$ cat config.mk
export PLATFORM = ihp-sg13g2
export DESIGN_NAME = magia_axi_print_monitor
export DESIGN_NICKNAME = d
export VERILOG_FILES = /design/src/rtl/magia_mon_pkg.sv /design/src/rtl/fifo_v3.sv /design/src/rtl/magia_axi_print_monitor.sv
export SDC_FILE = /design/constraint.sdc
export NUM_CORES = 1
export LEC_CHECK = 0
export BUFFER_PORTS_ARGS = -buffer_cell sg13g2_buf_2
export CORE_MARGIN = 24
export CORE_UTILIZATION = 59
export CTS_CLUSTER_DIAMETER = 50
export DETAILED_ROUTE_END_ITERATION = 8
export MAX_ROUTING_LAYER = Metal4
export PLACE_DENSITY = 0.87
export SYNTH_ARGS = -nofsm -noshare
export SYNTH_HDL_FRONTEND = slang
export SYNTH_SLANG_ARGS = --single-unit
$ cat constraint.sdc
create_clock -name clk_i -period 2 [get_ports clk_i]
set_input_delay 0.4 -clock clk_i [delete_from_list [all_inputs] [get_ports clk_i]]
set_output_delay 0.4 -clock clk_i [all_outputs]
set_load 0.005 [all_outputs]
$ cat src/rtl/magia_mon_pkg.sv
// Shared types and default address map for the AXI print monitor.
// Optional MAGIA_MON_TIMESTAMP_EN adds a cycle timestamp to char entries.
package magia_mon_pkg;

    typedef enum logic [1:0] {
        KIND_NONE   = 2'd0,
        KIND_STDOUT = 2'd1,
        KIND_STDERR = 2'd2,
        KIND_EOC    = 2'd3
    } kind_e;

    typedef enum logic {
        ST_IDLE   = 1'b0,
        ST_ACTIVE = 1'b1
    } burst_state_e;

    // Channel field is fixed-width so the structs need no parameters; N_CH <= 256.
    localparam int unsigned CH_FIELD_W = 8;

    localparam logic [31:0] DEF_PRINT_BASE = 32'h5FFF_0000;
    localparam logic [31:0] DEF_EOC_ADDR   = 32'h5C03_0000;
    localparam int unsigned DEF_CH_STRIDE  = 8;

    typedef struct packed {
        kind_e                 kind;
        logic [CH_FIELD_W-1:0] ch;
        logic [7:0]            len;
    } aw_entry_t;

    typedef struct packed {
        logic [7:0]            data;
        logic [CH_FIELD_W-1:0] ch;
`ifdef MAGIA_MON_TIMESTAMP_EN
        logic [63:0]           ts;
`endif
    } char_entry_t;

endpackage

$ cat src/rtl/fifo_v3.sv
// Synchronous FIFO (common_cells fifo_v3 subset): registered storage, head visible
// combinationally, push into a full FIFO accepted only when a pop happens the same cycle.
module fifo_v3 #(
    parameter int unsigned DEPTH = 8,
    parameter type         dtype = logic
) (
    input  logic clk_i,
    input  logic rst_ni,
    input  logic flush_i,
    output logic full_o,
    output logic empty_o,
    input  dtype data_i,
    input  logic push_i,
    output dtype data_o,
    input  logic pop_i
);

    localparam int unsigned PTR_W = (DEPTH > 1) ? $clog2(DEPTH) : 1;

    dtype             mem [DEPTH];
    logic [PTR_W-1:0] rd_ptr;
    logic [PTR_W-1:0] wr_ptr;
    logic [PTR_W:0]   count;
    logic             do_push;
    logic             do_pop;

    assign empty_o = (count == '0);
    assign full_o  = (count == (PTR_W+1)'(DEPTH));
    assign do_pop  = pop_i & ~empty_o;
    assign do_push = push_i & (~full_o | do_pop);
    // Head reads as zero when empty so downstream outputs stay clean after reset.
    assign data_o  = empty_o ? dtype'('0) : mem[rd_ptr];

    always_ff @(posedge clk_i or negedge rst_ni) begin
        if (!rst_ni) begin
            rd_ptr <= '0;
            wr_ptr <= '0;
            count  <= '0;
        end else if (flush_i) begin
            rd_ptr <= '0;
            wr_ptr <= '0;
            count  <= '0;
        end else begin
            if (do_push) wr_ptr <= wr_ptr + 1'b1;
            if (do_pop)  rd_ptr <= rd_ptr + 1'b1;
            if (do_push && !do_pop)      count <= count + 1'b1;
            else if (do_pop && !do_push) count <= count - 1'b1;
        end
    end

    always_ff @(posedge clk_i) begin
        if (do_push) mem[wr_ptr] <= data_i;
    end

endmodule

$ cat src/rtl/magia_axi_print_monitor.sv
// Passive AXI4 write-path snooper decoding per-tile stdout/stderr/EOC writes.
// Define MAGIA_MON_TIMESTAMP_EN to add a 64-bit cycle timestamp on ts_o.
module magia_axi_print_monitor
    import magia_mon_pkg::*;
#(
    parameter int unsigned        N_CH       = 4,
    parameter int unsigned        ADDR_W     = 32,
    parameter int unsigned        DATA_W     = 32,
    parameter logic [ADDR_W-1:0]  PRINT_BASE = ADDR_W'(DEF_PRINT_BASE),
    parameter int unsigned        CH_STRIDE  = DEF_CH_STRIDE,
    parameter logic [ADDR_W-1:0]  EOC_ADDR   = ADDR_W'(DEF_EOC_ADDR),
    parameter int unsigned        AW_DEPTH   = 8,
    parameter int unsigned        CHAR_DEPTH = 16,
    localparam int unsigned       CH_W       = (N_CH > 1) ? $clog2(N_CH) : 1,
    localparam int unsigned       STRB_W     = DATA_W / 8
) (
    input  logic              clk_i,
    input  logic              rst_ni,
    input  logic              aw_valid_i,
    input  logic              aw_ready_i,
    input  logic [ADDR_W-1:0] aw_addr_i,
    input  logic [7:0]        aw_len_i,
    input  logic              w_valid_i,
    input  logic              w_ready_i,
    input  logic [DATA_W-1:0] w_data_i,
    input  logic [STRB_W-1:0] w_strb_i,
    input  logic              w_last_i,
    output logic              char_valid_o,
    input  logic              char_ready_i,
    output logic [7:0]        char_data_o,
    output logic [CH_W-1:0]   char_ch_o,
    output logic              err_valid_o,
    output logic [CH_W-1:0]   err_ch_o,
    output logic [31:0]       err_code_o,
    output logic              eoc_o,
    output logic [31:0]       exit_code_o,
    output logic [3:0]        status_o
`ifdef MAGIA_MON_TIMESTAMP_EN
    ,
    output logic [63:0]       ts_o
`endif
);

    function automatic aw_entry_t decode_aw(input logic [ADDR_W-1:0] addr,
                                            input logic [7:0]        len);
        aw_entry_t         e;
        logic [ADDR_W-1:0] off;
        logic [ADDR_W-1:0] chi;
        logic [ADDR_W-1:0] sub;
        e.kind = KIND_NONE;
        e.ch   = '0;
        e.len  = len;
        // Addresses below the base wrap to huge offsets and fall out via the channel check.
        off    = addr - PRINT_BASE;
        chi    = off / ADDR_W'(CH_STRIDE);
        sub    = off % ADDR_W'(CH_STRIDE);
        if (addr == EOC_ADDR) begin
            e.kind = KIND_EOC;
        end else if (chi < ADDR_W'(N_CH)) begin
            e.ch = CH_FIELD_W'(chi);
            if (sub == ADDR_W'(0))      e.kind = KIND_STDERR;
            else if (sub == ADDR_W'(4)) e.kind = KIND_STDOUT;
        end
        return e;
    endfunction

    logic         aw_hs;
    logic         w_hs;
    aw_entry_t    aw_new;
    aw_entry_t    aw_head;
    logic         aw_full;
    logic         aw_empty;
    logic         aw_pop;

    burst_state_e state_q;
    burst_state_e state_d;
    aw_entry_t    cur_q;
    logic [7:0]   beat_q;
    aw_entry_t    cur;
    logic [7:0]   beat;
    logic         beat_en;
    logic         w_orphan;
    logic         len_mis;
    logic         lo_vld;
    logic [7:0]   lo_byte;

    char_entry_t  char_new;
    char_entry_t  char_head;
    logic         char_push;
    logic         char_pop;
    logic         char_full;
    logic         char_empty;

    logic         err_hit;
    logic         eoc_hit;
    logic         err_valid_q;
    logic [CH_W-1:0] err_ch_q;
    logic [31:0]  err_code_q;
    logic         eoc_q;
    logic [31:0]  exit_code_q;
    logic         st_w_early;
    logic         st_aw_ovf;
    logic         st_char_ovf;
    logic         st_len_err;
    logic         unused_ch;

    assign aw_hs  = aw_valid_i & aw_ready_i;
    assign w_hs   = w_valid_i & w_ready_i;
    assign aw_new = decode_aw(aw_addr_i, aw_len_i);

    // NONE entries are queued too so W bursts stay paired with their own AW.
    fifo_v3 #(
        .DEPTH (AW_DEPTH),
        .dtype (aw_entry_t)
    ) i_aw_fifo (
        .clk_i   (clk_i),
        .rst_ni  (rst_ni),
        .flush_i (1'b0),
        .full_o  (aw_full),
        .empty_o (aw_empty),
        .data_i  (aw_new),
        .push_i  (aw_hs),
        .data_o  (aw_head),
        .pop_i   (aw_pop)
    );

    always_ff @(posedge clk_i or negedge rst_ni) begin
        if (!rst_ni) state_q <= ST_IDLE;
        else         state_q <= state_d;
    end

    always_comb begin
        state_d = state_q;
        case (state_q)
            ST_IDLE:   if (!aw_empty) state_d = (w_hs && w_last_i) ? ST_IDLE : ST_ACTIVE;
            ST_ACTIVE: if (w_hs && w_last_i) state_d = ST_IDLE;
            default:   state_d = ST_IDLE;
        endcase
    end

    // In IDLE the FIFO head is the burst being opened, so a beat arriving in the
    // pop cycle is processed against it rather than lost.
    always_comb begin
        aw_pop   = (state_q == ST_IDLE) && !aw_empty;
        cur      = (state_q == ST_IDLE) ? aw_head : cur_q;
        beat     = (state_q == ST_IDLE) ? 8'd0 : beat_q;
        beat_en  = w_hs && ((state_q == ST_ACTIVE) || !aw_empty);
        w_orphan = w_hs && (state_q == ST_IDLE) && aw_empty;
        len_mis  = beat_en && (w_last_i ? (beat != cur.len) : (beat == cur.len));
        lo_vld   = 1'b0;
        lo_byte  = 8'd0;
        for (int i = STRB_W - 1; i >= 0; i--) begin
            if (w_strb_i[i]) begin
                lo_vld  = 1'b1;
                lo_byte = w_data_i[8*i +: 8];
            end
        end
        char_push = beat_en && (cur.kind == KIND_STDOUT) && lo_vld && (lo_byte != 8'd0);
        err_hit   = beat_en && (cur.kind == KIND_STDERR);
        eoc_hit   = beat_en && (cur.kind == KIND_EOC) && !eoc_q;
    end

    always_ff @(posedge clk_i or negedge rst_ni) begin
        if (!rst_ni) begin
            cur_q  <= '0;
            beat_q <= '0;
        end else begin
            if (aw_pop) cur_q <= aw_head;
            beat_q <= beat_en ? beat + 8'd1 : beat;
        end
    end

`ifdef MAGIA_MON_TIMESTAMP_EN
    logic [63:0] cycle_q;
    logic [63:0] err_ts_q;

    always_ff @(posedge clk_i or negedge rst_ni) begin
        if (!rst_ni) begin
            cycle_q  <= '0;
            err_ts_q <= '0;
        end else begin
            cycle_q <= cycle_q + 64'd1;
            if (err_hit) err_ts_q <= cycle_q;
        end
    end

    assign char_new = '{data: lo_byte, ch: cur.ch, ts: cycle_q};
    assign ts_o     = err_valid_q ? err_ts_q : char_head.ts;
`else
    assign char_new = '{data: lo_byte, ch: cur.ch};
`endif

    assign char_pop = char_valid_o & char_ready_i;

    fifo_v3 #(
        .DEPTH (CHAR_DEPTH),
        .dtype (char_entry_t)
    ) i_char_fifo (
        .clk_i   (clk_i),
        .rst_ni  (rst_ni),
        .flush_i (1'b0),
        .full_o  (char_full),
        .empty_o (char_empty),
        .data_i  (char_new),
        .push_i  (char_push),
        .data_o  (char_head),
        .pop_i   (char_pop)
    );

    always_ff @(posedge clk_i or negedge rst_ni) begin
        if (!rst_ni) begin
            err_valid_q <= 1'b0;
            err_ch_q    <= '0;
            err_code_q  <= '0;
            eoc_q       <= 1'b0;
            exit_code_q <= '0;
            st_w_early  <= 1'b0;
            st_aw_ovf   <= 1'b0;
            st_char_ovf <= 1'b0;
            st_len_err  <= 1'b0;
        end else begin
            err_valid_q <= err_hit;
            if (err_hit) begin
                err_ch_q   <= cur.ch[CH_W-1:0];
                err_code_q <= w_data_i[31:0];
            end
            if (eoc_hit) begin
                eoc_q       <= 1'b1;
                exit_code_q <= w_data_i[31:0];
            end
            if (w_orphan)                           st_w_early  <= 1'b1;
            if (aw_hs && aw_full && !aw_pop)        st_aw_ovf   <= 1'b1;
            if (char_push && char_full && !char_pop) st_char_ovf <= 1'b1;
            if (len_mis)                            st_len_err  <= 1'b1;
        end
    end

    assign char_valid_o = !char_empty;
    assign char_data_o  = char_head.data;
    assign char_ch_o    = char_head.ch[CH_W-1:0];
    assign err_valid_o  = err_valid_q;
    assign err_ch_o     = err_ch_q;
    assign err_code_o   = err_code_q;
    assign eoc_o        = eoc_q;
    assign exit_code_o  = exit_code_q;
    assign status_o     = {st_w_early, st_aw_ovf, st_char_ovf, st_len_err};
    assign unused_ch    = ^{char_head.ch, cur.ch};

endmodule

==> results.ini, run 1 <==
[hold_path]
hold_path_startpoint = w_last_i
hold_path_class = input port to flip-flop
min_path_cells = 2
min_to = state_q

[power_and_ir_drop]
switching_share = 0.1868
powerDensity_nw_per_um2 = 583.9
peakVddDrop_v = 0.01155
clkPwrFrac = 0.299
p_int_mw = 18.51
p_total_mw = 22.77
power_switching_mw = 4.252
combPwrFrac = 0.183
p_seq_frac = 0.518
p_leak_nw = 1265

[critical_path]
startpoint_type = flip-flop
required_ns = 2.21
worstPathArrival_ns = 2.12
r2r_cells = 11
r2r-start = i_aw_fifo.rd_ptr[1]
cp-end-kind = flip-flop
crit_type = flip-flop to flip-flop
r2r-end = i_char_fifo.mem[14][14]
r2r_slack_ns = 0.09
path_max_fanout = 6

[routing]
highest_layer = Metal4
avgRoutedWirePerCell_um = 34.00
first_iter_violations = 608
drt_wl_total_um = 62800
num_vias = 11649
dr_wl_metal4_um = 2217
wl_metal2_um = 33190
drcViolationCount = 0
wl_metal3_um = 27390
antenna_left = 0
first_pass_iters = 5
viasPerCell = 6.307

[cells_and_area]
post-route-util = 0.7249
layout_commonest_cell = dfrbpq_1
final_area_um2 = 38990
nFillCells = 1977
nets = 1912
areaGrowthSynthToFinish_pct = 21.25
antenna_cells = 0
multi_input_area_um2 = 12330
drive_above_1_share = 0.1830
seqCellArea_um2 = 18230
final_cell_mix = dfrbpq_1 (368), mux2_1 (324), tiehi (256)
stdcell_count = 1847

[timing]
slew_violations = 0
holdWs_ns = 0.2393
relSlewSlack = 0.8252
drv_fanout = 0
rsz0062_at_grt = true
fin_setup_tns_ns = 0
finalSetupViolations = 0
fmax_ghz = 0.5235
period_needed_ns = 1.910
skew_ns = 0.01255
worst_pin_slew_ns = 0.4383
fin_ws_ns = 0.08994
finalCritPeriodShare = 0.9550
hold_viol = 0

[flow_run]
max_cap_violations = 0

[clocking]
cts_sinks = 372
cts_max_path_buffers = 3
cts-root-buf = buf_8
clk_latency_ns = 0.34
clk_pin_slew_ns = 0.03
htreeDepth = 3
cts_buffers = 60
hold_buffers = 0
cts_tree = built

[placed_design]
post_dp_cell_area_um2 = 35870
dp_slack_ns = -0.1681
place_inst = 1751
portBuffers = 166
post-dp-hpwl_um = 45920
gp_congestion = 0.7527

[floorplan]
core-area_um2 = 53790
rows = 61
die-width_um = 281.5
die_h_um = 281.5
dieArea_um2 = 79220
initial_utilization = 0.5979
tapCellCount = 0
io_pins = 167

[outcome]
status = complete, no violations

[synthesis]
yosysUniqueCellTypes = 39
synth.yosys.seq_area_share = 0.5667
synth_seq_cells = 372
synth_area_um2 = 32160
avgSynthCellArea_um2 = 25.18
synthCells = 1277
synth_ff_type = dfrbpq_1
yosysWarnings = 1

[grt]
grt_pass1_wl_um = 95280
track_usage = 0.1399
antenna_found_initial = 0
grt_max_degree = 9
first_global_vias = 12458
grt-ovfl-total = 0

==> worst max-delay path by stage <==
stage                        startpoint                      end  slack, ns  depth (start not counted)
CTS                 i_aw_fifo.rd_ptr[1]   i_char_fifo.mem[0][13]      0.006                         10
finish              i_aw_fifo.rd_ptr[1]  i_char_fifo.mem[14][14]       0.09                         11
global route        i_aw_fifo.rd_ptr[1]               st_len_err      -0.01                         11
detailed placement          w_strb_i[2]     i_char_fifo.count[3]      -0.17                         12
floorplan                   w_strb_i[1]  i_char_fifo.mem[10][10]       0.23                         12
global placement            w_strb_i[2]     i_char_fifo.count[2]      -0.12                         12
==> logic make-up (layout without fill, tap and decap cells) <==
group	Yosys count	count (layout)	share of synthesized area
other cells	1	256	0.0002257
simple gates	247	247	0.07216
flops	372	372	0.5667
buf+inv	149	464	0.04982
mux	399	399	0.2711
xor+xnor	28	28	0.01264
compound gates	81	81	0.02735
==> worst max-delay path: stages, from the launching register on <==
cell	delay (ns)
dfrbpq_2	0.23
buf_4	0.15
mux4_1	0.12
mux2_1	0.14
a22oi_1	0.13
nor2b_2	0.16
nand4_1	0.14
buf_4	0.13
buf_2	0.10
nor3_2	0.14
buf_4	0.17
mux2_1	0.18
==> Yosys cell counts (all sizes together), types with 5 or more instances <==
| library cell | count | share of area |
|---|---|---|
| o21ai | 35 | 0.0099 |
| or3 | 5 | 0.0020 |
| nand2 | 73 | 0.017 |
| xnor2 | 19 | 0.0086 |
| nand3b | 6 | 0.0024 |
| nand4 | 10 | 0.0034 |
| dfrbpq | 372 | 0.57 |
| nand3 | 12 | 0.0034 |
| or2 | 6 | 0.0017 |
| a21oi | 8 | 0.0023 |
| inv | 20 | 0.0034 |
| nand2b | 10 | 0.0030 |
| nor2 | 30 | 0.0068 |
| nor3 | 18 | 0.0073 |
| nor2b | 17 | 0.0050 |
| a221oi | 15 | 0.0068 |
| a22oi | 11 | 0.0037 |
| and2 | 35 | 0.0099 |
| xor2 | 9 | 0.0041 |
| a21o | 12 | 0.0047 |
| nor4 | 16 | 0.0068 |
| mux2 | 325 | 0.18 |
| buf | 129 | 0.046 |
| mux4 | 74 | 0.088 |
==> layout make-up <==
cell class / instances / share of cell area
Tie cell: 256 / 0.04765
Sequential cell: 372 / 0.4676
Inverter: 20 / 0.002792
Clock buffer: 69 / 0.07301
Clock inverter: 12 / 0.002234
Timing Repair Buffer: 363 / 0.09055
Multi-Input combinational cell: 755 / 0.3162
==> routing by layer <==
metal / up-vias / track usage
Metal4: 0 / 0.003528
Metal3: 336 / 0.1577
Metal2: 5477 / 0.2539
Metal1: 5836 / -
Metal5: - / -
==> state kept, by name, summed over array words and instances, names as in the netlist, 3 cells and up <==
| register | flops |
|---|---|
| i_char_fifo.rd_ptr | 4 |
| err_code_o | 32 |
| i_char_fifo.mem | 160 |
| beat_q | 8 |
| i_aw_fifo.count | 4 |
| i_aw_fifo.rd_ptr | 3 |
| exit_code_o | 32 |
| i_char_fifo.count | 5 |
| i_char_fifo.wr_ptr | 4 |
| i_aw_fifo.mem | 96 |
| cur_q | 12 |
| i_aw_fifo.wr_ptr | 3 |
==> repair_timing <==
item / in CTS / in global routing
setup buffers: 1 / 14
setup endpoints to repair: 39 / 147
resized for setup: 7 / 11
pin swaps: 1 / 5
==> power groups by stage <==
| stage | Combinational, mW | Sequential (mW) | Clock, mW |
|---|---|---|---|
| 6_report | 4.16 | 11.8 | 6.81 |
| 3_3_place_gp | 3.96 | 11.8 | 0 |
| 5_1_grt | 4.42 | 11.9 | 7.08 |
| 4_1_cts | 4.12 | 11.8 | 6.81 |
| 2_1_floorplan | 3.47 | 11.6 | 0 |
| 3_5_place_dp | 4.06 | 11.9 | 0 |
Power figures use the tool's default switching activity.
==> run 2, diff against run 1 <==
--- a/config.mk
+++ b/config.mk
@@ -7,5 +7,5 @@
 export LEC_CHECK = 0
 export BUFFER_PORTS_ARGS = -buffer_cell sg13g2_buf_2
-export CORE_MARGIN = 24
+export CORE_MARGIN = 20
 export CORE_UTILIZATION = 59
 export CTS_CLUSTER_DIAMETER = 50
==> constraint.sdc (replaced) <==
create_clock -name clk_i -period 2 [get_ports clk_i]
set_input_delay 0 -clock clk_i [delete_from_list [all_inputs] [get_ports clk_i]]
set_output_delay 0 -clock clk_i [all_outputs]
set_load 0.005 [all_outputs]
==> run 2 against run 1 <==
Against the previous run:
- register-to-register slack worse by 0.02 ns
- sequential power about the same
- worst setup slack got worse by 0.022 ns
- flip-flop and latch count unchanged
- hold slack worse by 0.19 ns
- critical path depth decreased by 1
- clock power grew 2%
- critical path type unchanged
- highest routed layer unchanged
==> results.ini, run 2 (same netlist as run 1, synthesis figures left out) <==
[outcome]
status = complete, no violations  ; unchanged

[clocking]
clk_latency_ns = 0.34  ; about the same
htreeDepth = 3  ; unchanged
cts_max_path_buffers = 3  ; unchanged
clk_pin_slew_ns = 0.03  ; about the same
cts-root-buf = buf_8  ; unchanged
cts_sinks = 372  ; unchanged
cts_buffers = 60  ; unchanged
cts_tree = built  ; unchanged

[routing]
dr_wl_metal4_um = 1878  ; was 2217 µm
antenna_left = 0  ; unchanged
drcViolationCount = 0  ; unchanged
wl_metal2_um = 33370  ; was 33190 µm
num_vias = 11654  ; was 11649
drt_wl_total_um = 62380  ; was 62800 µm
viasPerCell = 6.242  ; was 6.307
first_pass_iters = 5  ; unchanged
first_iter_violations = 680  ; was 608
wl_metal3_um = 27140  ; was 27390 µm
avgRoutedWirePerCell_um = 33.41  ; was 34.00 µm

[timing]
rsz0062_at_grt = true  ; unchanged
finalCritPeriodShare = 0.9658  ; was 0.9550
drv_fanout = 0  ; unchanged
fmax_ghz = 0.5177  ; was 0.5235 GHz
slew_violations = 0  ; unchanged
period_needed_ns = 1.932  ; was 1.910 ns
relSlewSlack = 0.7575  ; was 0.8252
worst_pin_slew_ns = 0.6081  ; was 0.4383 ns
hold_viol = 0  ; unchanged
finalSetupViolations = 0  ; unchanged
skew_ns = 0.01845  ; was 0.01255 ns

[floorplan]
io_pins = 167  ; unchanged
die-width_um = 273.5  ; was 281.5 µm
dieArea_um2 = 74780  ; was 79220 µm²
tapCellCount = 0  ; unchanged
core-area_um2 = 53790  ; unchanged
die_h_um = 273.5  ; was 281.5 µm
rows = 61  ; unchanged
initial_utilization = 0.5979  ; unchanged

[cells_and_area]
largest_reg_flops = 160  ; unchanged
nets = 1932  ; was 1912
layout_commonest_cell = dfrbpq_1  ; unchanged
multi_input_area_um2 = 12330  ; about the same
post-route-util = 0.7321  ; was 0.7249
nFillCells = 1993  ; was 1977
seqCellArea_um2 = 18220  ; was 18230 µm²
regMostFlops = i_char_fifo.mem  ; unchanged
drive_above_1_share = 0.1703  ; was 0.1830
antenna_cells = 0  ; unchanged
final_cell_mix = dfrbpq_1 (372), mux2_1 (324), tiehi (256)  ; was dfrbpq_1 (368), mux2_1 (324), tiehi (256)
areaGrowthSynthToFinish_pct = 22.45  ; was 21.25%
top_regs = i_char_fifo.mem (160), i_aw_fifo.mem (96)  ; unchanged

[critical_path]
required_ns = 2.21  ; about the same
cp-end-kind = flip-flop  ; unchanged
path_max_fanout = 8  ; was 6
crit_type = flip-flop to flip-flop  ; unchanged
startpoint_type = flip-flop  ; unchanged
worstPathArrival_ns = 2.14  ; was 2.12 ns

[grt]
grt_max_degree = 9  ; unchanged
track_usage = 0.1486  ; was 0.1399
grt-ovfl-total = 0  ; unchanged
grt_pass1_wl_um = 94150  ; was 95280 µm
antenna_found_initial = 0  ; unchanged
first_global_vias = 12507  ; was 12458

[power_and_ir_drop]
peakVddDrop_v = 0.006500  ; was 0.01155 V
p_leak_nw = 1237  ; was 1265 nW
powerDensity_nw_per_um2 = 577.2  ; was 583.9 nW/µm²
p_total_mw = 22.73  ; was 22.77 mW

[placed_design]
portBuffers = 166  ; unchanged
gp_congestion = 0.7889  ; was 0.7527
post-dp-hpwl_um = 44780  ; was 45920 µm

[hold_path]
hold_path_class = input port to flip-flop  ; unchanged

[flow_run]
max_cap_violations = 0  ; unchanged

-- run 2: cell count changes in the layout (fill, tap and decap cells not counted), moves of 2 or more --
cell,before,now
dlygate4sd3_1,0,47
buf_1,125,113
buf_8,35,25
buf_4,20,13
dfrbpq_1,368,372
dfrbpq_2,4,0
buf_2,195,197
inv_4,3,1
-- run 2: cell type report --
type                       count  area share
clock buffer                  70     0.07400
clock inverter                11    0.001797
inverter                      20    0.002765
multi-input combinational    755      0.3132
sequential                   372      0.4628
tie                          256     0.04718
timing repair buffer         383     0.09828
-- run 2: final timing paths --
kind	cells after the start	startpoint	end	slack, ns
max in group asynchronous	5	rst_ni	err_code_o[5]	0.99
setup / recovery	10	i_aw_fifo.rd_ptr[1]	i_char_fifo.mem[14][15]	0.07
min in group asynchronous	2	rst_ni	i_char_fifo.rd_ptr[0]	0.32
setup reg to reg	10	i_aw_fifo.rd_ptr[1]	i_char_fifo.mem[14][15]	0.07
hold reg to reg	1	st_aw_ovf	st_aw_ovf	0.29
hold / removal	3	aw_addr_i[3]	i_aw_fifo.mem[1][8]	0.04
-- run 2: worst max-delay path: stages, from the launching register on --
cell and delay [ns]:
dfrbpq_1 0.23, mux4_1 0.25, mux2_2 0.15, o21ai_1 0.09, nor2b_2 0.13, nand4_1 0.16
buf_8 0.13, buf_1 0.11, nor3_2 0.17, buf_4 0.19, mux2_1 0.18
-- run 2: per-stage QoR --
| step | hold slack [ns] | setup WS (ns) | instances | setup TNS (ns) | cell area [µm²] |
|---|---|---|---|---|---|
| 2_1_floorplan | 0.07491 | 0.2921 | 1532 | 0 | 34010 |
| 3_3_place_gp | 0.1711 | 0.04664 | 1725 | 0 | 35430 |
| 3_5_place_dp | 0.1906 | 0.01580 | 1725 | 0 | 35430 |
| 4_1_cts | 0.02248 | 0.008816 | 1853 | 0 | 39180 |
| 5_1_grt | 0.02973 | -0.03897 | 1867 | -0.3501 | 39380 |
| 6_report | 0.04471 | 0.06844 | 1867 | 0 | 39380 |
-- run 2: repair_timing --
item	CTS	global route
endpoints found under the setup margin	3	112
hold buffers	47	0
endpoints found under the hold margin	139	0
setup buffers	0	14
pin swaps	1	10
resized for setup	0	13
-- run 2: layer usage --
metal / GRT usage / vias to the layer above / part of all wire
Metal5: - / - / 0
Metal4: 0.003587 / 0 / 0.030
Metal3: 0.1696 / 295 / 0.43
Metal2: 0.2672 / 5492 / 0.53
Metal1: - / 5867 / -
-- run 2: report_power, final --
part	internal (mW)	switching, mW
combinational	2.54	1.43
sequential	11.3	0.507
clock	4.64	2.28
total	18.5	4.22
==> run 3, diff against run 2 <==
Settings changed: CORE_UTILIZATION 59 to 64, PLACE_DENSITY 0.87 to 0.93.
Clock period 2 ns to 2.25 ns, I/O delays scaled along.
==> run 3 against run 2 <==
Against the previous run:
- total power down 12%
- combinational power down 10%
- sequential share of layout area up 0.71 points
- routed wire length up 1.0%
- core utilization up 5.9 points
- clock skew down 0.0033 ns
- final area down 1.5%
- cell count down 2.2%
- worst setup slack better by 0.079 ns
- clock-buffer cell count down 2
- highest routed layer unchanged
- first-iteration DRC count up 13%
==> results.ini, run 3 (same netlist as run 1, synthesis figures left out) <==
[outcome]
status = complete, no violations  ; unchanged

[clocking]
clk_latency_ns = 0.34  ; about the same
cts_sinks = 372  ; unchanged
htreeDepth = 3  ; unchanged
cts_max_path_buffers = 3  ; unchanged
cts_tree = built  ; unchanged
cts-root-buf = buf_8  ; unchanged
clk_pin_slew_ns = 0.03  ; about the same
cts_buffers = 58  ; was 60

[grt]
grt_max_degree = 9  ; unchanged
antenna_found_initial = 0  ; unchanged
grt_pass1_wl_um = 95880  ; was 94150 µm
grt-ovfl-total = 0  ; unchanged
track_usage = 0.1624  ; was 0.1486
first_global_vias = 12643  ; was 12507

[routing]
num_vias = 11903  ; was 11654
drt_wl_total_um = 63010  ; was 62380 µm
antenna_left = 0  ; unchanged
avgRoutedWirePerCell_um = 34.53  ; was 33.41 µm
first_iter_violations = 766  ; was 680
drcViolationCount = 0  ; unchanged
viasPerCell = 6.522  ; was 6.242
first_pass_iters = 4  ; was 5

[floorplan]
die_h_um = 264.2  ; was 273.5 µm
dieArea_um2 = 69780  ; was 74780 µm²
die-width_um = 264.2  ; was 273.5 µm
rows = 58  ; was 61
io_pins = 167  ; unchanged
tapCellCount = 0  ; unchanged
core-area_um2 = 49040  ; was 53790 µm²
initial_utilization = 0.6558  ; was 0.5979

[timing]
fin_setup_tns_ns = 0  ; unchanged
drv_fanout = 0  ; unchanged
skew_ns = 0.01513  ; was 0.01845 ns
rsz0062_at_grt = false  ; was true
relSlewSlack = 0.7630  ; was 0.7575
period_needed_ns = 2.103  ; was 1.932 ns
fmax_ghz = 0.4756  ; was 0.5177 GHz
slew_violations = 0  ; unchanged
worst_pin_slew_ns = 0.5943  ; was 0.6081 ns
finalCritPeriodShare = 0.9345  ; was 0.9658
hold_viol = 0  ; unchanged
finalSetupViolations = 0  ; unchanged

[cells_and_area]
final_cell_mix = dfrbpq_1 (371), mux2_1 (324), tiehi (256)  ; was dfrbpq_1 (372), mux2_1 (324), tiehi (256)
layout_commonest_cell = dfrbpq_1  ; unchanged
nFillCells = 1502  ; was 1993
multi_input_area_um2 = 12330  ; about the same
post-route-util = 0.7909  ; was 0.7321
antenna_cells = 0  ; unchanged
areaGrowthSynthToFinish_pct = 20.61  ; was 22.45%
seqCellArea_um2 = 18230  ; was 18220 µm²
drive_above_1_share = 0.1573  ; was 0.1703
regMostFlops = i_char_fifo.mem  ; unchanged
top_regs = i_char_fifo.mem (160), i_aw_fifo.mem (96)  ; unchanged
largest_reg_flops = 160  ; unchanged
nets = 1895  ; was 1932

[critical_path]
r2r-end = i_char_fifo.mem[2][13]  ; was i_char_fifo.mem[14][15]
cp_cell_sequence = mux4_1 -> mux2_2 -> o21ai_1 -> nor2b_2 -> nand4_1 -> buf_2 -> buf_1 -> nor3_2 -> buf_2 -> mux2_1  ; was mux4_1 -> mux2_2 -> o21ai_1 -> nor2b_2 -> nand4_1 -> buf_8 -> buf_1 -> nor3_2 -> buf_4 -> mux2_1
cp_slowest_cell = mux4_1  ; unchanged
r2r-start = i_aw_fifo.rd_ptr[1]  ; unchanged
cp-end-kind = flip-flop  ; unchanged
max_stage_delay_ns = 0.27  ; was 0.25 ns
worstPathArrival_ns = 2.30  ; was 2.14 ns
crit_type = flip-flop to flip-flop  ; unchanged
startpoint_type = flip-flop  ; unchanged
path_max_fanout = 8  ; unchanged
crit_top_cell = buf_2
required_ns = 2.45  ; was 2.21 ns
r2r_slack_ns = 0.15  ; was 0.07 ns
r2r_cells = 10  ; unchanged

[hold_path]
hold_path_startpoint = char_ready_i  ; was aw_addr_i[3]
min_path_cells = 3  ; unchanged
hold_path_class = input port to flip-flop  ; unchanged
min_to = i_char_fifo.count[1]  ; was i_aw_fifo.mem[1][8]

[placed_design]
gp_congestion = 0.7829  ; was 0.7889
post-dp-hpwl_um = 44700  ; was 44780 µm
portBuffers = 166  ; unchanged

[flow_run]
max_cap_violations = 0  ; unchanged

[power_and_ir_drop]
p_leak_nw = 999.1  ; was 1237 nW
powerDensity_nw_per_um2 = 518.0  ; was 577.2 nW/µm²
peakVddDrop_v = 0.007006  ; was 0.006500 V

## run 3: cell count changes in the layout (fill, tap and decap cells not counted), sizes merged
cell / before / now
buf: 406 / 370
inv: 31 / 26
dlygate4sd3: 47 / 46
## run 3: worst max path at each step
stage,start,end,slack [ns],depth (start not counted)
6_report,i_aw_fifo.rd_ptr[1],i_char_fifo.mem[2][13],0.15,10
5_1_grt,i_aw_fifo.rd_ptr[1],i_char_fifo.mem[2][13],0.05,10
4_1_cts,i_aw_fifo.rd_ptr[1],i_char_fifo.mem[7][15],0.04,10
3_5_place_dp,i_aw_fifo.rd_ptr[1],i_char_fifo.mem[7][15],0.08,10
3_3_place_gp,i_aw_fifo.rd_ptr[1],i_char_fifo.mem[11][10],0.21,10
2_1_floorplan,i_aw_fifo.rd_ptr[1],i_char_fifo.mem[10][10],0.54,11
## run 3: repair_timing
action                                  CTS  global route
resized for setup                         0             1
endpoints found under the setup margin    0            43
setup buffers                             0             1
endpoints found under the hold margin   142             0
hold buffers                             46             0
## run 3: metal layers
layer / vias up / part of all wire / routed length, µm / GRT usage
Metal5: - / 0 / 0 / -
Metal4: 0 / 0.045 / 2834 / 0.006287
Metal3: 424 / 0.41 / 26130 / 0.1735
Metal2: 5686 / 0.54 / 34050 / 0.3045
Metal1: 5793 / - / - / -
## run 3: layout make-up
type | count | share of cell area
Tie cell | 256 | 0.04790
Sequential cell | 372 | 0.4699
Inverter | 20 | 0.002807
Timing Repair Buffer | 348 | 0.08734
Clock inverter | 6 | 0.0009356
Multi-Input combinational cell | 755 | 0.3178
Clock buffer | 68 | 0.07335
## run 3: report_power, final
part	internal (mW)	switching (mW)
logic	2.23	1.33
registers	10.1	0.458
clock network	4.02	1.98
total	16.3	3.77
## run 3: worst max-delay path, delay by kind of cell, from the launching register on
kind            cells  cell delay (ns)
compound gates      1             0.10
buf+inv             3             0.51
flops               1             0.26
mux                 3             0.62
simple gates        3             0.48
## run 3: through the flow
| step | instance area (µm²) | total power, mW | setup slack [ns] | cells | hold slack, ns |
|---|---|---|---|---|---|
| 3_5_place_dp | 35140 | 13.98 | 0.08197 | 1704 | 0.1638 |
| 5_1_grt | 38790 | 20.56 | 0.05162 | 1825 | 0.01907 |
| 3_3_place_gp | 35140 | 13.86 | 0.2071 | 1704 | 0.1640 |
| 2_1_floorplan | 34010 | 13.42 | 0.5421 | 1532 | 0.07491 |
| 4_1_cts | 38770 | 20.04 | 0.04124 | 1824 | 0.01400 |
| 6_report | 38790 | 20.09 | 0.1473 | 1825 | 0.03727 |
